## src/rtl/player_overlay_renderer.sv

```systemverilog
// player_overlay_renderer: N-player pixel compositor feeding the VGA driver.
// Player geometry is latched once per frame. Each pixel then takes two
// registered stages: a per-player hit test, then a priority colour select.
// A per-player hit-flash inverts that player's body colour for a set number
// of frames.
// Optional feature macro: HITBOX_OVERLAY_EN. When defined, hit and hurt box
// borders are drawn over the bodies. When undefined, only bodies and the
// background are drawn, and the box inputs are ignored.
module player_overlay_renderer #(
  parameter int          NUM_PLAYERS  = 2,
  parameter int          COORD_W      = 10,
  parameter int          BOX_W        = 100,
  parameter int          BOX_H        = 100,
  parameter int          FLASH_FRAMES = 8,
  parameter logic [7:0]  BG_COLOR     = 8'b00100101
) (
  input  logic                             clk,
  input  logic                             rst,
  input  logic                             frame_tick,
  input  logic                             pix_valid,
  input  logic [COORD_W-1:0]               pix_x,
  input  logic [COORD_W-1:0]               pix_y,
  input  logic [NUM_PLAYERS*COORD_W-1:0]   posx_flat,
  input  logic [NUM_PLAYERS*COORD_W-1:0]   posy_flat,
  input  logic [NUM_PLAYERS*4-1:0]         state_flat,
  input  logic [NUM_PLAYERS*4*COORD_W-1:0] hit_box_flat,
  input  logic [NUM_PLAYERS*4*COORD_W-1:0] hurt_box_flat,
  input  logic [NUM_PLAYERS-1:0]           hit_pulse,
  output logic [7:0]                       color_out,
  output logic                             color_valid,
  output logic [NUM_PLAYERS-1:0]           flash_active
);

  localparam logic [7:0]       RED    = 8'b11100000;
  localparam logic [7:0]       YELLOW = 8'b11111100;
  localparam logic [COORD_W:0] LP_BW  = (COORD_W+1)'(BOX_W);
  localparam logic [COORD_W:0] LP_BH  = (COORD_W+1)'(BOX_H);
  localparam logic [7:0]       LP_FF  = 8'(FLASH_FRAMES);

  // The extent sums are one bit wider than a coordinate, so a body near the
  // screen limit is clipped there and never wraps back to small coordinates.
  function automatic logic f_in_body(input logic [COORD_W-1:0] px, py, x, y);
    logic [COORD_W:0] xe, ye;
    xe = {1'b0, px} + LP_BW;
    ye = {1'b0, py} + LP_BH;
    return (x >= px) && ({1'b0, x} < xe) && (y >= py) && ({1'b0, y} < ye);
  endfunction

  function automatic logic [7:0] f_body_color(input logic [3:0] st);
    case (st)
      4'd0:    return 8'b11100000;
      4'd1:    return 8'b00001111;
      4'd2:    return 8'b11110000;
      4'd3:    return 8'b00011111;
      4'd4:    return 8'b11111100;
      default: return 8'b11111111;
    endcase
  endfunction

  // Reload on a hit. Otherwise count down once per frame and stop at zero.
  function automatic logic [7:0] f_flash_next(input logic [7:0] cnt, input logic load, tick);
    if (load)
      return LP_FF;
    else if (tick && (cnt != 8'd0))
      return cnt - 8'd1;
    else
      return cnt;
  endfunction

  logic [COORD_W-1:0] r_px [NUM_PLAYERS];
  logic [COORD_W-1:0] r_py [NUM_PLAYERS];
  logic [3:0]         r_st [NUM_PLAYERS];
  logic               r_loaded;
  logic [7:0]         r_flash_cnt [NUM_PLAYERS];
  logic [NUM_PLAYERS-1:0] r_flash_active;

  logic               r_vld_p1;
  logic               r_loaded_p1;
  logic [NUM_PLAYERS-1:0] r_body_p1;
  logic [NUM_PLAYERS-1:0] r_inv_p1;
  logic [3:0]         r_state_p1 [NUM_PLAYERS];

  logic [NUM_PLAYERS-1:0] w_body;
  logic [7:0]         w_color;

`ifdef HITBOX_OVERLAY_EN
  // A box {x1,x2,y1,y2} with x1 > x2 or y1 > y2 is treated as empty.
  function automatic logic f_on_border(input logic [4*COORD_W-1:0] b, input logic [COORD_W-1:0] x, y);
    logic [COORD_W-1:0] x1, x2, y1, y2;
    x1 = b[3*COORD_W +: COORD_W];
    x2 = b[2*COORD_W +: COORD_W];
    y1 = b[COORD_W +: COORD_W];
    y2 = b[0 +: COORD_W];
    if ((x1 > x2) || (y1 > y2))
      return 1'b0;
    return (((x == x1) || (x == x2)) && (y >= y1) && (y <= y2)) ||
           (((y == y1) || (y == y2)) && (x >= x1) && (x <= x2));
  endfunction

  logic [4*COORD_W-1:0] r_hit  [NUM_PLAYERS];
  logic [4*COORD_W-1:0] r_hurt [NUM_PLAYERS];
  logic [NUM_PLAYERS-1:0] r_hitb_p1;
  logic [NUM_PLAYERS-1:0] r_hurtb_p1;
  logic [NUM_PLAYERS-1:0] w_hitb;
  logic [NUM_PLAYERS-1:0] w_hurtb;

  // Latch the box geometry once per frame, alongside the positions.
  always_ff @(posedge clk or negedge rst) begin
    if (!rst) begin
      for (int i = 0; i < NUM_PLAYERS; i++) begin
        r_hit[i]  <= '0;
        r_hurt[i] <= '0;
      end
    end else if (frame_tick) begin
      for (int i = 0; i < NUM_PLAYERS; i++) begin
        r_hit[i]  <= hit_box_flat[i*4*COORD_W +: 4*COORD_W];
        r_hurt[i] <= hurt_box_flat[i*4*COORD_W +: 4*COORD_W];
      end
    end
  end

  // Border hit tests for the pixel entering stage 1.
  always_comb begin
    w_hitb  = '0;
    w_hurtb = '0;
    for (int i = 0; i < NUM_PLAYERS; i++) begin
      w_hitb[i]  = f_on_border(r_hit[i], pix_x, pix_y);
      w_hurtb[i] = f_on_border(r_hurt[i], pix_x, pix_y);
    end
  end

  // Stage 1 border flags.
  always_ff @(posedge clk or negedge rst) begin
    if (!rst) begin
      r_hitb_p1  <= '0;
      r_hurtb_p1 <= '0;
    end else begin
      r_hitb_p1  <= w_hitb;
      r_hurtb_p1 <= w_hurtb;
    end
  end
`else
  logic w_unused_boxes;
  assign w_unused_boxes = ^{hit_box_flat, hurt_box_flat};
`endif

  // Latch position and state on frame_tick. This also marks the shadows valid.
  always_ff @(posedge clk or negedge rst) begin
    if (!rst) begin
      r_loaded <= 1'b0;
      for (int i = 0; i < NUM_PLAYERS; i++) begin
        r_px[i] <= '0;
        r_py[i] <= '0;
        r_st[i] <= '0;
      end
    end else if (frame_tick) begin
      r_loaded <= 1'b1;
      for (int i = 0; i < NUM_PLAYERS; i++) begin
        r_px[i] <= posx_flat[i*COORD_W +: COORD_W];
        r_py[i] <= posy_flat[i*COORD_W +: COORD_W];
        r_st[i] <= state_flat[i*4 +: 4];
      end
    end
  end

  // Per-player flash counters. The active flag is registered from the next
  // count, so it always agrees with the counter.
  always_ff @(posedge clk or negedge rst) begin
    if (!rst) begin
      r_flash_active <= '0;
      for (int i = 0; i < NUM_PLAYERS; i++)
        r_flash_cnt[i] <= '0;
    end else begin
      for (int i = 0; i < NUM_PLAYERS; i++) begin
        r_flash_cnt[i]    <= f_flash_next(r_flash_cnt[i], hit_pulse[i], frame_tick);
        r_flash_active[i] <= (f_flash_next(r_flash_cnt[i], hit_pulse[i], frame_tick) != 8'd0);
      end
    end
  end

  assign flash_active = r_flash_active;

  // Body hit tests for the pixel entering stage 1.
  always_comb begin
    w_body = '0;
    for (int i = 0; i < NUM_PLAYERS; i++)
      w_body[i] = f_in_body(r_px[i], r_py[i], pix_x, pix_y);
  end

  // Stage 1: hit flags, plus the state and flash snapshot this pixel uses.
  always_ff @(posedge clk or negedge rst) begin
    if (!rst) begin
      r_vld_p1    <= 1'b0;
      r_loaded_p1 <= 1'b0;
      r_body_p1   <= '0;
      r_inv_p1    <= '0;
      for (int i = 0; i < NUM_PLAYERS; i++)
        r_state_p1[i] <= '0;
    end else begin
      r_vld_p1    <= pix_valid;
      r_loaded_p1 <= r_loaded;
      r_body_p1   <= w_body;
      r_inv_p1    <= r_flash_active;
      for (int i = 0; i < NUM_PLAYERS; i++)
        r_state_p1[i] <= r_st[i];
    end
  end

  // Priority select. Layers are written from lowest to highest priority, and
  // each layer is scanned from the highest index down, so index 0 wins.
  always_comb begin
    w_color = BG_COLOR;
    for (int i = NUM_PLAYERS-1; i >= 0; i--)
      if (r_body_p1[i])
        w_color = r_inv_p1[i] ? ~f_body_color(r_state_p1[i]) : f_body_color(r_state_p1[i]);
`ifdef HITBOX_OVERLAY_EN
    for (int i = NUM_PLAYERS-1; i >= 0; i--)
      if (r_hurtb_p1[i])
        w_color = YELLOW;
    for (int i = NUM_PLAYERS-1; i >= 0; i--)
      if (r_hitb_p1[i] && ((r_state_p1[i] == 4'd4) || (r_state_p1[i] == 4'd5)))
        w_color = (r_state_p1[i] == 4'd4) ? RED : YELLOW;
`endif
    if (!r_loaded_p1)
      w_color = BG_COLOR;
  end

  // Stage 2: registered colour output. The colour holds while no pixel is valid.
  always_ff @(posedge clk or negedge rst) begin
    if (!rst) begin
      color_valid <= 1'b0;
      color_out   <= BG_COLOR;
    end else begin
      color_valid <= r_vld_p1;
      if (r_vld_p1)
        color_out <= w_color;
    end
  end

endmodule

```

## config.mk

```make
export PLATFORM = asap7
export DESIGN_NAME = player_overlay_renderer
export DESIGN_NICKNAME = d
export VERILOG_FILES = /design/src/rtl/player_overlay_renderer.sv
export SDC_FILE = /design/constraint.sdc
export NUM_CORES = 1
export LEC_CHECK = 0
export ABC_AREA = 1
export BUFFER_PORTS_ARGS = -buffer_cell BUFx2_ASAP7_75t_R
export CELL_PAD_IN_SITES_DETAIL_PLACEMENT = 0
export CELL_PAD_IN_SITES_GLOBAL_PLACEMENT = 1
export CORE_ASPECT_RATIO = 1.4
export CORE_MARGIN = 3
export CORE_UTILIZATION = 43
export CORNER = BC
export CTS_CLUSTER_SIZE = 25
export DETAILED_ROUTE_END_ITERATION = 16
export MAX_ROUTING_LAYER = M5
export PLACE_DENSITY = 0.94
export SYNTH_ARGS = -nofsm -noshare
export SYNTH_HDL_FRONTEND = slang
export SYNTH_SLANG_ARGS = --single-unit
export TNS_END_PERCENT = 50
```

## constraint.sdc

```tcl
# times in ps, capacitances in fF
create_clock -name clk -period 595 [get_ports clk]
set_clock_uncertainty 10 [all_clocks]
set_input_delay 89.25 -clock clk [delete_from_list [all_inputs] [get_ports clk]]
set_output_delay 89.25 -clock clk [all_outputs]
set_load 0.5 [all_outputs]
```

==> results of run 1 <==
-- final timing paths --
check | start | end | slack [ps] | cells past startpoint
min in group asynchronous | rst | color_out[6] | 44 | 1
min | flash_active[0] | r_inv_p1[0] | 21 | 1
max | frame_tick | flash_active[0] | 318 | 9
max reg2reg | r_px[2] | r_body_p1[1] | 343 | 10
min reg2reg | flash_active[0] | r_inv_p1[0] | 21 | 1
max in group asynchronous | rst | r_px[8] | 421 | 2
-- power by group through the flow --
stage | combinational [mW] | clock, mW | sequential, mW
floorplan | 0.210 | 0 | 0.223
global placement | 0.229 | 0 | 0.233
detailed placement | 0.231 | 0 | 0.234
CTS | 0.231 | 0.145 | 0.228
global route | 0.243 | 0.153 | 0.230
finish | 0.230 | 0.142 | 0.228
-- logic make-up (layout without fill, tap and decap cells) --
| kind of cell | count (synthesis) | in the layout | share of synthesized area, % |
|---|---|---|---|
| compound gates | 186 | 186 | 21.8 |
| xor+xnor | 39 | 39 | 6.72 |
| fa+ha+maj | 10 | 10 | 1.41 |
| buf+inv | 118 | 183 | 7.06 |
| flops | 89 | 89 | 36.2 |
| other cells | 1 | 89 | 0.0469 |
| simple gates | 269 | 269 | 26.8 |
-- flip-flops by register name (all words and copies together), names as in the netlist --
name,count
color_out,7
r_body_p1,2
r_px,20
r_state_p1,8
r_flash_cnt,16
r_loaded_p1,1
r_st,8
flash_active,2
r_loaded,1
r_inv_p1,2
r_py,20
color_valid,1
r_vld_p1,1
-- final cells by class --
type,instances,area (µm²),share of cell area [%]
clock buffers,9,0.919,0.862
flip-flops and latches,89,33.7,31.7
multi-input cells,504,52.9,49.7
well taps,126,3.67,3.45
clock inverters,7,1.59,1.49
repair buffers,86,6.30,5.91
tie cells,89,3.89,3.65
inverters,81,3.56,3.34
-- layer usage --
metal	GRT usage, %	up-vias	wire length (µm)	share of wire [%]
M3	10.2	212	875	50
M6	-	0	0	0
M7	-	-	0	0
M5	2.00	0	74	4.2
M2	10.2	3245	634	36
M1	-	2488	-	-
M4	2.52	45	179	10
-- cells in the final DEF, fill, tap and decap left out, types with 2 or more instances in the layout --
| master | count |
|---|---|
| AND2x2 | 29 |
| AND3x1 | 18 |
| AND4x1 | 3 |
| AO21x1 | 61 |
| AO22x1 | 6 |
| AOI211x1 | 2 |
| AOI21x1 | 54 |
| AOI22x1 | 5 |
| BUFx2 | 84 |
| BUFx3 | 2 |
| BUFx4 | 9 |
| CKINVDCx5p33 | 2 |
| DFFASRHQNx1 | 89 |
| INVx1 | 80 |
| INVx5 | 2 |
| MAJx2 | 10 |
| NAND2x1 | 81 |
| NAND2x2 | 2 |
| NAND3x1 | 8 |
| NOR2x1 | 110 |
| NOR2x2 | 3 |
| NOR3x1 | 6 |
| OA211x2 | 3 |
| OA21x2 | 11 |
| OAI21x1 | 37 |
| OAI22x1 | 4 |
| OR2x2 | 4 |
| OR3x1 | 2 |
| TIEHIx1 | 89 |
| XNOR2x2 | 12 |
| XOR2x2 | 26 |
-- per-stage QoR --
step	cells	utilization, %	worst slack, ps
finish	991	50.5	318
global route	991	50.5	307
CTS	991	50.5	313
detailed placement	975	49.3	257
global placement	975	49.3	259
floorplan	800	-	353
==> run metrics, run 1 <==
P_sw 0.247 mW; largest cells by area after synthesis DFFASRHQNx1 (36%), NOR2x1 (10%), NAND2x1 (7.6%); routed vias 5,990; Ports 245; combinational power share 38.3%; drt via density 6.04; Mapped Cells 712; most instantiated library cell after synthesis NOR2x1; Async SR Flop Fraction 100%; Yosys warning count 1; count of input and output buffers 84; P&R area growth vs syn 14.3%; leakage 52.8 nW; CTS Hold Bufs 0; vias in the first global route 5,692; first-pass GRT wire length 2860 µm; placed inst area 104 µm²; global-route usage over all layers 6.63%; fin crit share 46.5%; Critical Path RT 622 ps; core area 211 µm²; RD Place Congestion 0.565; crit-path leading delay family buffers and inverters; crit path cell chain BUFx2 > INVx1 > AOI21x1 > NAND2x1 > XOR2x2 > NOR2x1 > NAND2x1 > NOR2x1 > NAND2x1; die area 432 µm²; Slew @ Worst Pin 163 ps; design area 107 µm²; WHS 20.8 ps; P_int 0.352 mW; Final Critical Period 277 ps; CTS buffer count 9; H-Tree Level Count 3; fillers 1,127; Pwr Total 0.600 mW; HP Class reg2reg; share of the synthesized area in the top cell type 36.2%; # rows 63; Synth top cells by count NOR2x1 (110), DFFASRHQNx1 (89), NAND2x1 (81), INVx1 (80), AO21x1 (61); height of the die 23.4 µm; CP Class in2reg; CTS tree built; grt total ovfl 0; Max stage delay on crit path 48 ps; RSZ-0062 raised after global routing no; Hold Fails Final Rpt 0; crit path buf inv count 2; FF+latch count, synth 89; endpoints failing setup 0; DP Wirelength 1450 µm; Worst Setup End Kind flip-flop; largest net degree at the start of global routing 67; clock root cell BUFx4; f_max 3620 MHz; ANT cells 0; clock power share 23.6%; Flop pwr share 38.0%; Avg Cell Area, Syn 0.131 µm²; Final #Nets 1,094; Critical Path AT 303 ps; status complete, no violations; Startpoint Class input pin; sequential fraction of the synthesis area 36.2%; Synth area leader DFFASRHQNx1; detailed-route DRC error count 0; fin. max-slew vios 0; Max Buffers Root-to-Sink 2; sw frac 41.2%; clock tree sinks 89; DR iter-0 viols 128; Initial DRT Pass Iterations 4; most frequent CP cell NAND2x1; worst-path fanout max 36; ratio of cells with drive above 1 in the final layout 23.9%; WL final 1760 µm; Post CTS Setup Buffer Count 0; Slowest-stage cell, CP BUFx2; Worst IR Drop VDD 0.00232 V; Die X 18.4 µm; starting density of the core 44.2%; wire length per cell 1.78 µm; Synth cell types 39; Max-slew headroom 49.2%; pwr/cell area 5630 nW/µm²; Mapped Area 93.3 µm²; post-CTS resize count 0; top_reg_cell synth DFFASRHQNx1; Clock Latency Late Sink 52 ps; setup_tns 0 ps; Post-DRT Antenna Nets 0; CTS clk-pin slew, worst paths 23 ps; Max-cap violations 0
No activity file was read; power rests on OpenSTA's default activity.
==> run 2: changes to the inputs <==
--- a/config.mk
+++ b/config.mk
@@ -11,12 +11,12 @@
 export CELL_PAD_IN_SITES_GLOBAL_PLACEMENT = 1
 export CORE_ASPECT_RATIO = 1.4
 export CORE_MARGIN = 3
-export CORE_UTILIZATION = 43
+export CORE_UTILIZATION = 40
 export CORNER = BC
 export CTS_CLUSTER_SIZE = 25
 export DETAILED_ROUTE_END_ITERATION = 16
 export MAX_ROUTING_LAYER = M5
-export PLACE_DENSITY = 0.94
+export PLACE_DENSITY = 0.88
 export SYNTH_ARGS = -nofsm -noshare
 export SYNTH_HDL_FRONTEND = slang
 export SYNTH_SLANG_ARGS = --single-unit
==> constraint.sdc (replaced) <==
# times in ps, capacitances in fF
create_clock -name clk -period 270 [get_ports clk]
set_clock_uncertainty 10 [all_clocks]
set_input_delay 40.5 -clock clk [delete_from_list [all_inputs] [get_ports clk]]
set_output_delay 40.5 -clock clk [all_outputs]
set_load 0.5 [all_outputs]
==> run 2 against run 1 <==
Against the previous run: total power is 130% higher; routed wire length rose by 4.3%; hold slack got worse by 20 ps; design area grew 7.8%; critical path depth rose by 1; via count up 8.7%; final cell count rose by 12%; first-iteration DRC count decreased by 34%; global-route usage decreased by 0.17 points; critical endpoint is now r_body_p1[1].
==> run metrics, run 2 (same netlist as run 1, synthesis figures left out) <==
post-CTS resize count 0 (unchanged); Worst Setup End Kind flip-flop; die area 455 µm² (+5.3%); Final #Nets 1,202 (+9.9%); clock tree sinks 89 (unchanged); count of input and output buffers 84 (unchanged); crit-path leading delay family compound AO/OA/AOI/OAI gates; Worst IR Drop VDD 0.00353 V (+52%); FF-to-FF End r_body_p1[1]; WL final 1840 µm (+4.3%); H-Tree Level Count 3 (unchanged); Hold Fails Final Rpt 0 (unchanged); largest net degree at the start of global routing 70 (+4.5%); crit path cell chain INVx1 > AOI21x1 > AOI21x1 > XOR2x1 > NAND2x1 > NAND2x1 > INVx1 > AOI21x1 > NAND2x2 > NOR2x2; setup_tns 0 ps (unchanged); CTS buffer count 9 (unchanged); Ports 245 (unchanged); Clock Latency Late Sink 51 ps (about the same); Slowest-stage cell, CP DFFASRHQNx1; Max stage delay on crit path 55 ps (+7 ps); Max Buffers Root-to-Sink 2 (unchanged); core area 229 µm² (+8.4%); # rows 66 (+4.8%); clock root cell BUFx4; Final Critical Period 240 ps; routed wl M4 139 µm (-22%); status complete, no violations; Slew @ Worst Pin 169 ps (+6.49 ps); CTS clk-pin slew, worst paths 24 ps (about the same); largest registers r_px: 20 flops, r_py: 20 flops, r_flash_cnt: 16 flops; routed vias 6,513 (+8.7%); Startpoint Class flip-flop; RD Place Congestion 0.573 (+1.5%); RSZ-0062 raised after global routing no; DR WL M3 914 µm (+4.5%); DP Wirelength 1480 µm (+2.2%); wire length per cell 1.66 µm (-6.5%); starting density of the core 40.7% (-3.4 points); P&R area growth vs syn 23.2%; Critical Path AT 267 ps (-36 ps); ANT cells 0 (unchanged); global-route usage over all layers 6.46% (-0.17 points); Post-DRT Antenna Nets 0 (unchanged); drt via density 5.89 (-2.5%); detailed-route DRC error count 0 (unchanged); placed inst area 105 µm² (+1.1%); Max-cap violations 0 (unchanged); CP Class reg2reg; R2R setup slack 30 ps (-313 ps); vias in the first global route 6,260 (+10%); fin. max-slew vios 0 (unchanged); fillers 1,215 (+7.8%); leakage 58.0 nW (+9.7%); grt total ovfl 0 (unchanged); CTS tree built; Initial DRT Pass Iterations 3 (-1); most frequent CP cell AOI21x1; ratio of cells with drive above 1 in the final layout 32.4% (+8.4 points); commonest non-fill, non-tap cell in the layout BUFx2; DR iter-0 viols 85 (-34%); M2 Wirelength 681 µm (+7.4%); cell depth of the worst flop-to-flop path 10 (unchanged); worst-path fanout max 6 (-83%); most frequent cells in the layout BUFx2 (182), NOR2x1 (110), DFFASRHQNx1 (89), TIEHIx1 (89), NAND2x1 (81); height of the die 24.1 µm (+2.7%); HP Class in2async; f_max 4170 MHz; crit path buf inv count 2 (unchanged); Die X 18.9 µm (+2.5%); Critical Path RT 298 ps (-324 ps); first-pass GRT wire length 3010 µm (+5.0%); design area 115 µm² (+7.8%); pwr/cell area 11,900 nW/µm² (+110%); reg-to-reg startpoint r_py[4]; fin crit share 88.8%; Max-slew headroom 47.1% (-2.0 points); endpoints failing setup 0 (unchanged)
==> run 2: stage by stage <==
stage                     setup WS, ps  instances  utilization (%)  total power [mW]  hold WS [ps]
after global routing              22.4       1105             50.2              1.42         0.250
final                             30.3       1105             50.2              1.36         0.813
after CTS                         30.3       1098             50.0              1.37        0.0275
after detailed placement          34.4        991             46.0              1.03          23.5
after floorplan                   48.2        800                -             0.954          4.71
after global placement            35.2        991             46.0              1.03          23.2
==> run 2: worst max-delay path by stage <==
| stage | from | slack, ps | cells past startpoint | endpoint |
|---|---|---|---|---|
| finish | r_py[4] | 30 | 10 | r_body_p1[1] |
| global route | r_py[4] | 22 | 10 | r_body_p1[1] |
| CTS | r_py[4] | 30 | 10 | r_body_p1[1] |
| detailed placement | r_py[4] | 34 | 10 | r_body_p1[1] |
| global placement | r_py[4] | 35 | 10 | r_body_p1[1] |
| floorplan | r_py[4] | 48 | 10 | r_body_p1[1] |
==> run 2: what timing repair did <==
action / in CTS / in global routing
setup endpoints to repair: 0 / 0
setup buffers: 0 / 0
hold endpoints to repair: 56 / 7
hold buffers: 91 / 7
==> run 2: power breakdown <==
group	internal, mW	switching (mW)	total, mW
Sequential	0.438	0.0593	0.497
Combinational	0.262	0.288	0.550
Clock	0.106	0.210	0.316
Total	0.806	0.557	1.36
==> run 2: cell type report <==
type	count	area [µm²]	share of cell area (%)
Multi-Input combinational cell	504	52.9	46.0
Inverter	81	3.56	3.10
Sequential cell	89	33.7	29.4
Tie cell	89	3.89	3.39
Tap cell	132	3.85	3.35
Clock buffer	9	0.919	0.799
Clock inverter	7	1.62	1.41
Timing Repair Buffer	194	14.4	12.6
==> run 2: routing by layer <==
metal,global-route usage (%),part of all wire [%]
M5,2.21,5.7
M3,10.3,50
M2,10.0,37
M6,-,0
M7,-,0
M4,1.61,7.6
==> run 3: changes to the inputs <==
--- a/config.mk
+++ b/config.mk
@@ -11,12 +11,13 @@
 export CELL_PAD_IN_SITES_GLOBAL_PLACEMENT = 1
 export CORE_ASPECT_RATIO = 1.4
 export CORE_MARGIN = 3
-export CORE_UTILIZATION = 40
+export CORE_UTILIZATION = 36
 export CORNER = BC
 export CTS_CLUSTER_SIZE = 25
 export DETAILED_ROUTE_END_ITERATION = 16
+export GPL_TIMING_DRIVEN = 0
 export MAX_ROUTING_LAYER = M5
-export PLACE_DENSITY = 0.88
+export PLACE_DENSITY = 0.84
 export SYNTH_ARGS = -nofsm -noshare
 export SYNTH_HDL_FRONTEND = slang
 export SYNTH_SLANG_ARGS = --single-unit
==> constraint.sdc (replaced) <==
# times in ps, capacitances in fF
create_clock -name clk -period 200 [get_ports clk]
set_clock_uncertainty 10 [all_clocks]
set_input_delay 30 -clock clk [delete_from_list [all_inputs] [get_ports clk]]
set_output_delay 30 -clock clk [all_outputs]
set_load 0.5 [all_outputs]
==> run 3 against run 2 <==
Against the previous run: the run now ends with setup timing unresolved; first-iteration DRC count is 44% lower; hold slack better by 0.051 ps; die area is 7.9% higher; critical path depth is 1 higher; critical path type unchanged; largest power group unchanged.
==> run metrics, run 3 (same netlist as run 1, synthesis figures left out) <==
detailed-route DRC error count 0 (unchanged); ANT cells 0 (unchanged); DP Wirelength 1580 µm (+7.0%); clock root cell BUFx4; combinational power share 44.4% (+4.0 points); clock power share 22.2% (-1.0 points); Critical Path AT 246 ps (-21 ps); design area 124 µm² (+7.9%); drt via density 5.75 (-2.4%); count of input and output buffers 74 (-12%); commonest non-fill, non-tap cell in the layout BUFx2; placed inst area 107 µm² (+1.3%); Post-DRT Antenna Nets 0 (unchanged); ratio of cells with drive above 1 in the final layout 39.3% (+7.0 points); sw frac 40.5% (-0.39 points); WL final 2090 µm (+14%); Slew @ Worst Pin 51.6 ps (-118 ps); endpoints failing setup 4 (+4); # rows 69 (+4.5%); core area 253 µm² (+10%); Max-slew headroom 83.9% (+37 points); Flop pwr share 33.4% (-3.1 points); vias in the first global route 6,715 (+7.3%); Max Buffers Root-to-Sink 2 (unchanged); HP Class in2async; largest net degree at the start of global routing 90 (+29%); final setup margin -18.0 ps (-48.4 ps); Ports 245 (unchanged); Worst Setup End Kind flip-flop; routed vias 6,947 (+6.7%); clock tree sinks 89 (unchanged); global-route usage over all layers 6.79% (+0.32 points); Final Critical Period 218 ps (-21.6 ps); height of the die 25.0 µm (+4.1%); fin. max-slew vios 0 (unchanged); f_max 4590 MHz (+9.9%); CP Class reg2reg; status finished with violations; CTS buffer count 9 (unchanged); failing checks setup timing; Hold Fails Final Rpt 0 (unchanged); RSZ-0062 raised after global routing yes; Die X 19.6 µm (+3.7%); most frequent cells in the layout BUFx2 (253), NOR2x1 (107), DFFASRHQNx1 (89), TIEHIx1 (89); wire length per cell 1.73 µm (+4.2%); fin crit share 109% (+20 points); grt total ovfl 0 (unchanged); CTS clk-pin slew, worst paths 23 ps (about the same); largest registers r_px: 20 flops, r_py: 20 flops, r_flash_cnt: 16 flops; starting density of the core 36.9% (-3.8 points); Final #Nets 1,299 (+8.1%); P_sw 0.785 mW (+41%); leakage 64.4 nW (+11%); CTS tree built; WHS 0.864 ps (+0.0511 ps); P_int 1.15 mW (+43%); first-pass GRT wire length 3320 µm (+10%); H-Tree Level Count 3 (unchanged); Initial DRT Pass Iterations 4 (+1); Max-cap violations 0 (unchanged); pwr/cell area 15,600 nW/µm² (+32%); DR iter-0 viols 48 (-44%); Critical Path RT 228 ps (-70 ps); die area 491 µm² (+7.9%); Startpoint Class flip-flop; P&R area growth vs syn 32.9%; Worst IR Drop VDD 0.00426 V (+21%); RD Place Congestion 0.563 (-1.8%); Clock Latency Late Sink 51 ps (about the same); worst-path fanout max 4 (-2)
==> run 3: cell types whose count changed in the layout (fill, tap and decap cells not counted), sizes merged <==
cell,before,now
BUF,203,300
==> run 3: layer usage <==
layer / vias to the layer above / wire length [µm] / share of wire [%] / track usage (%)
M7: - / 0 / 0 / -
M6: 0 / 0 / 0 / -
M5: 0 / 81 / 3.9 / 1.75
M4: 59 / 154 / 7.4 / 1.80
M3: 227 / 1080 / 52 / 11.3
M2: 3764 / 774 / 37 / 10.3
M1: 2897 / - / - / -
==> run 3: cell type report <==
type / instances / area [µm²]
clock inverters: 7 / 1.66
flip-flops and latches: 89 / 33.7
clock buffers: 9 / 0.919
repair buffers: 256 / 19.8
fillers: 1408 / 129
well taps: 138 / 4.02
multi-input cells: 504 / 53.4
plain buffers: 35 / 2.90
inverters: 81 / 3.59
tie cells: 89 / 3.89
==> run 3: repair_timing <==
item	in CTS	in global routing
endpoints found under the hold margin	69	29
gates resized for setup	13	0
setup buffers	27	3
gates cloned	0	0
hold buffers	133	17
setup endpoints to repair	4	4
pin swaps	16	14
==> run 3: worst max-delay path: stages (launching register included) <==
cell and delay [ps]:
DFFASRHQNx1 51, NOR2x2 13, AOI21x1 17, AOI21x1 23, BUFx6f 20, NOR2x2 7
OAI21x1 10, NAND2x1 13, NOR2x1 9, NAND2x1 13, NAND2x2 8, NOR2x2 8
==> run 3: power by group through the flow <==
| stage | registers (mW) | logic [mW] | clock network (mW) |
|---|---|---|---|
| floorplan | 0.663 | 0.626 | 0 |
| global placement | 0.672 | 0.727 | 0 |
| detailed placement | 0.672 | 0.732 | 0 |
| CTS | 0.649 | 0.850 | 0.442 |
| global route | 0.652 | 0.905 | 0.462 |
| finish | 0.647 | 0.861 | 0.431 |
==> run 3: path summary, 6_finish.rpt <==
check,startpoint,slack [ps],cells after the start,endpoint
worst max register to register,r_py[2],-18,11,r_body_p1[1]
min in group clk,state_flat[7],4,4,r_st[3]
worst min register to register,flash_active[0],21,1,r_inv_p1[0]
worst min-delay path,rst,0.9,4,r_loaded_p1
max in group asynchronous,rst,120,5,r_px[19]
worst max-delay path,r_py[2],-18,11,r_body_p1[1]
==> run 3: per-stage QoR <==
| step | TNS, ps | worst slack [ps] | cells | utilization, % | total power [mW] |
|---|---|---|---|---|---|
| detailed placement | -85.0 | -33.5 | 1012 | 42.2 | 1.40 |
| floorplan | -37.9 | -17.4 | 800 | - | 1.29 |
| finish | -46.4 | -18.0 | 1208 | 49.1 | 1.94 |
| global placement | -79.9 | -31.2 | 1012 | 42.2 | 1.40 |
| CTS | -53.1 | -18.0 | 1188 | 48.4 | 1.94 |
| global route | -80.7 | -30.8 | 1208 | 49.1 | 2.02 |
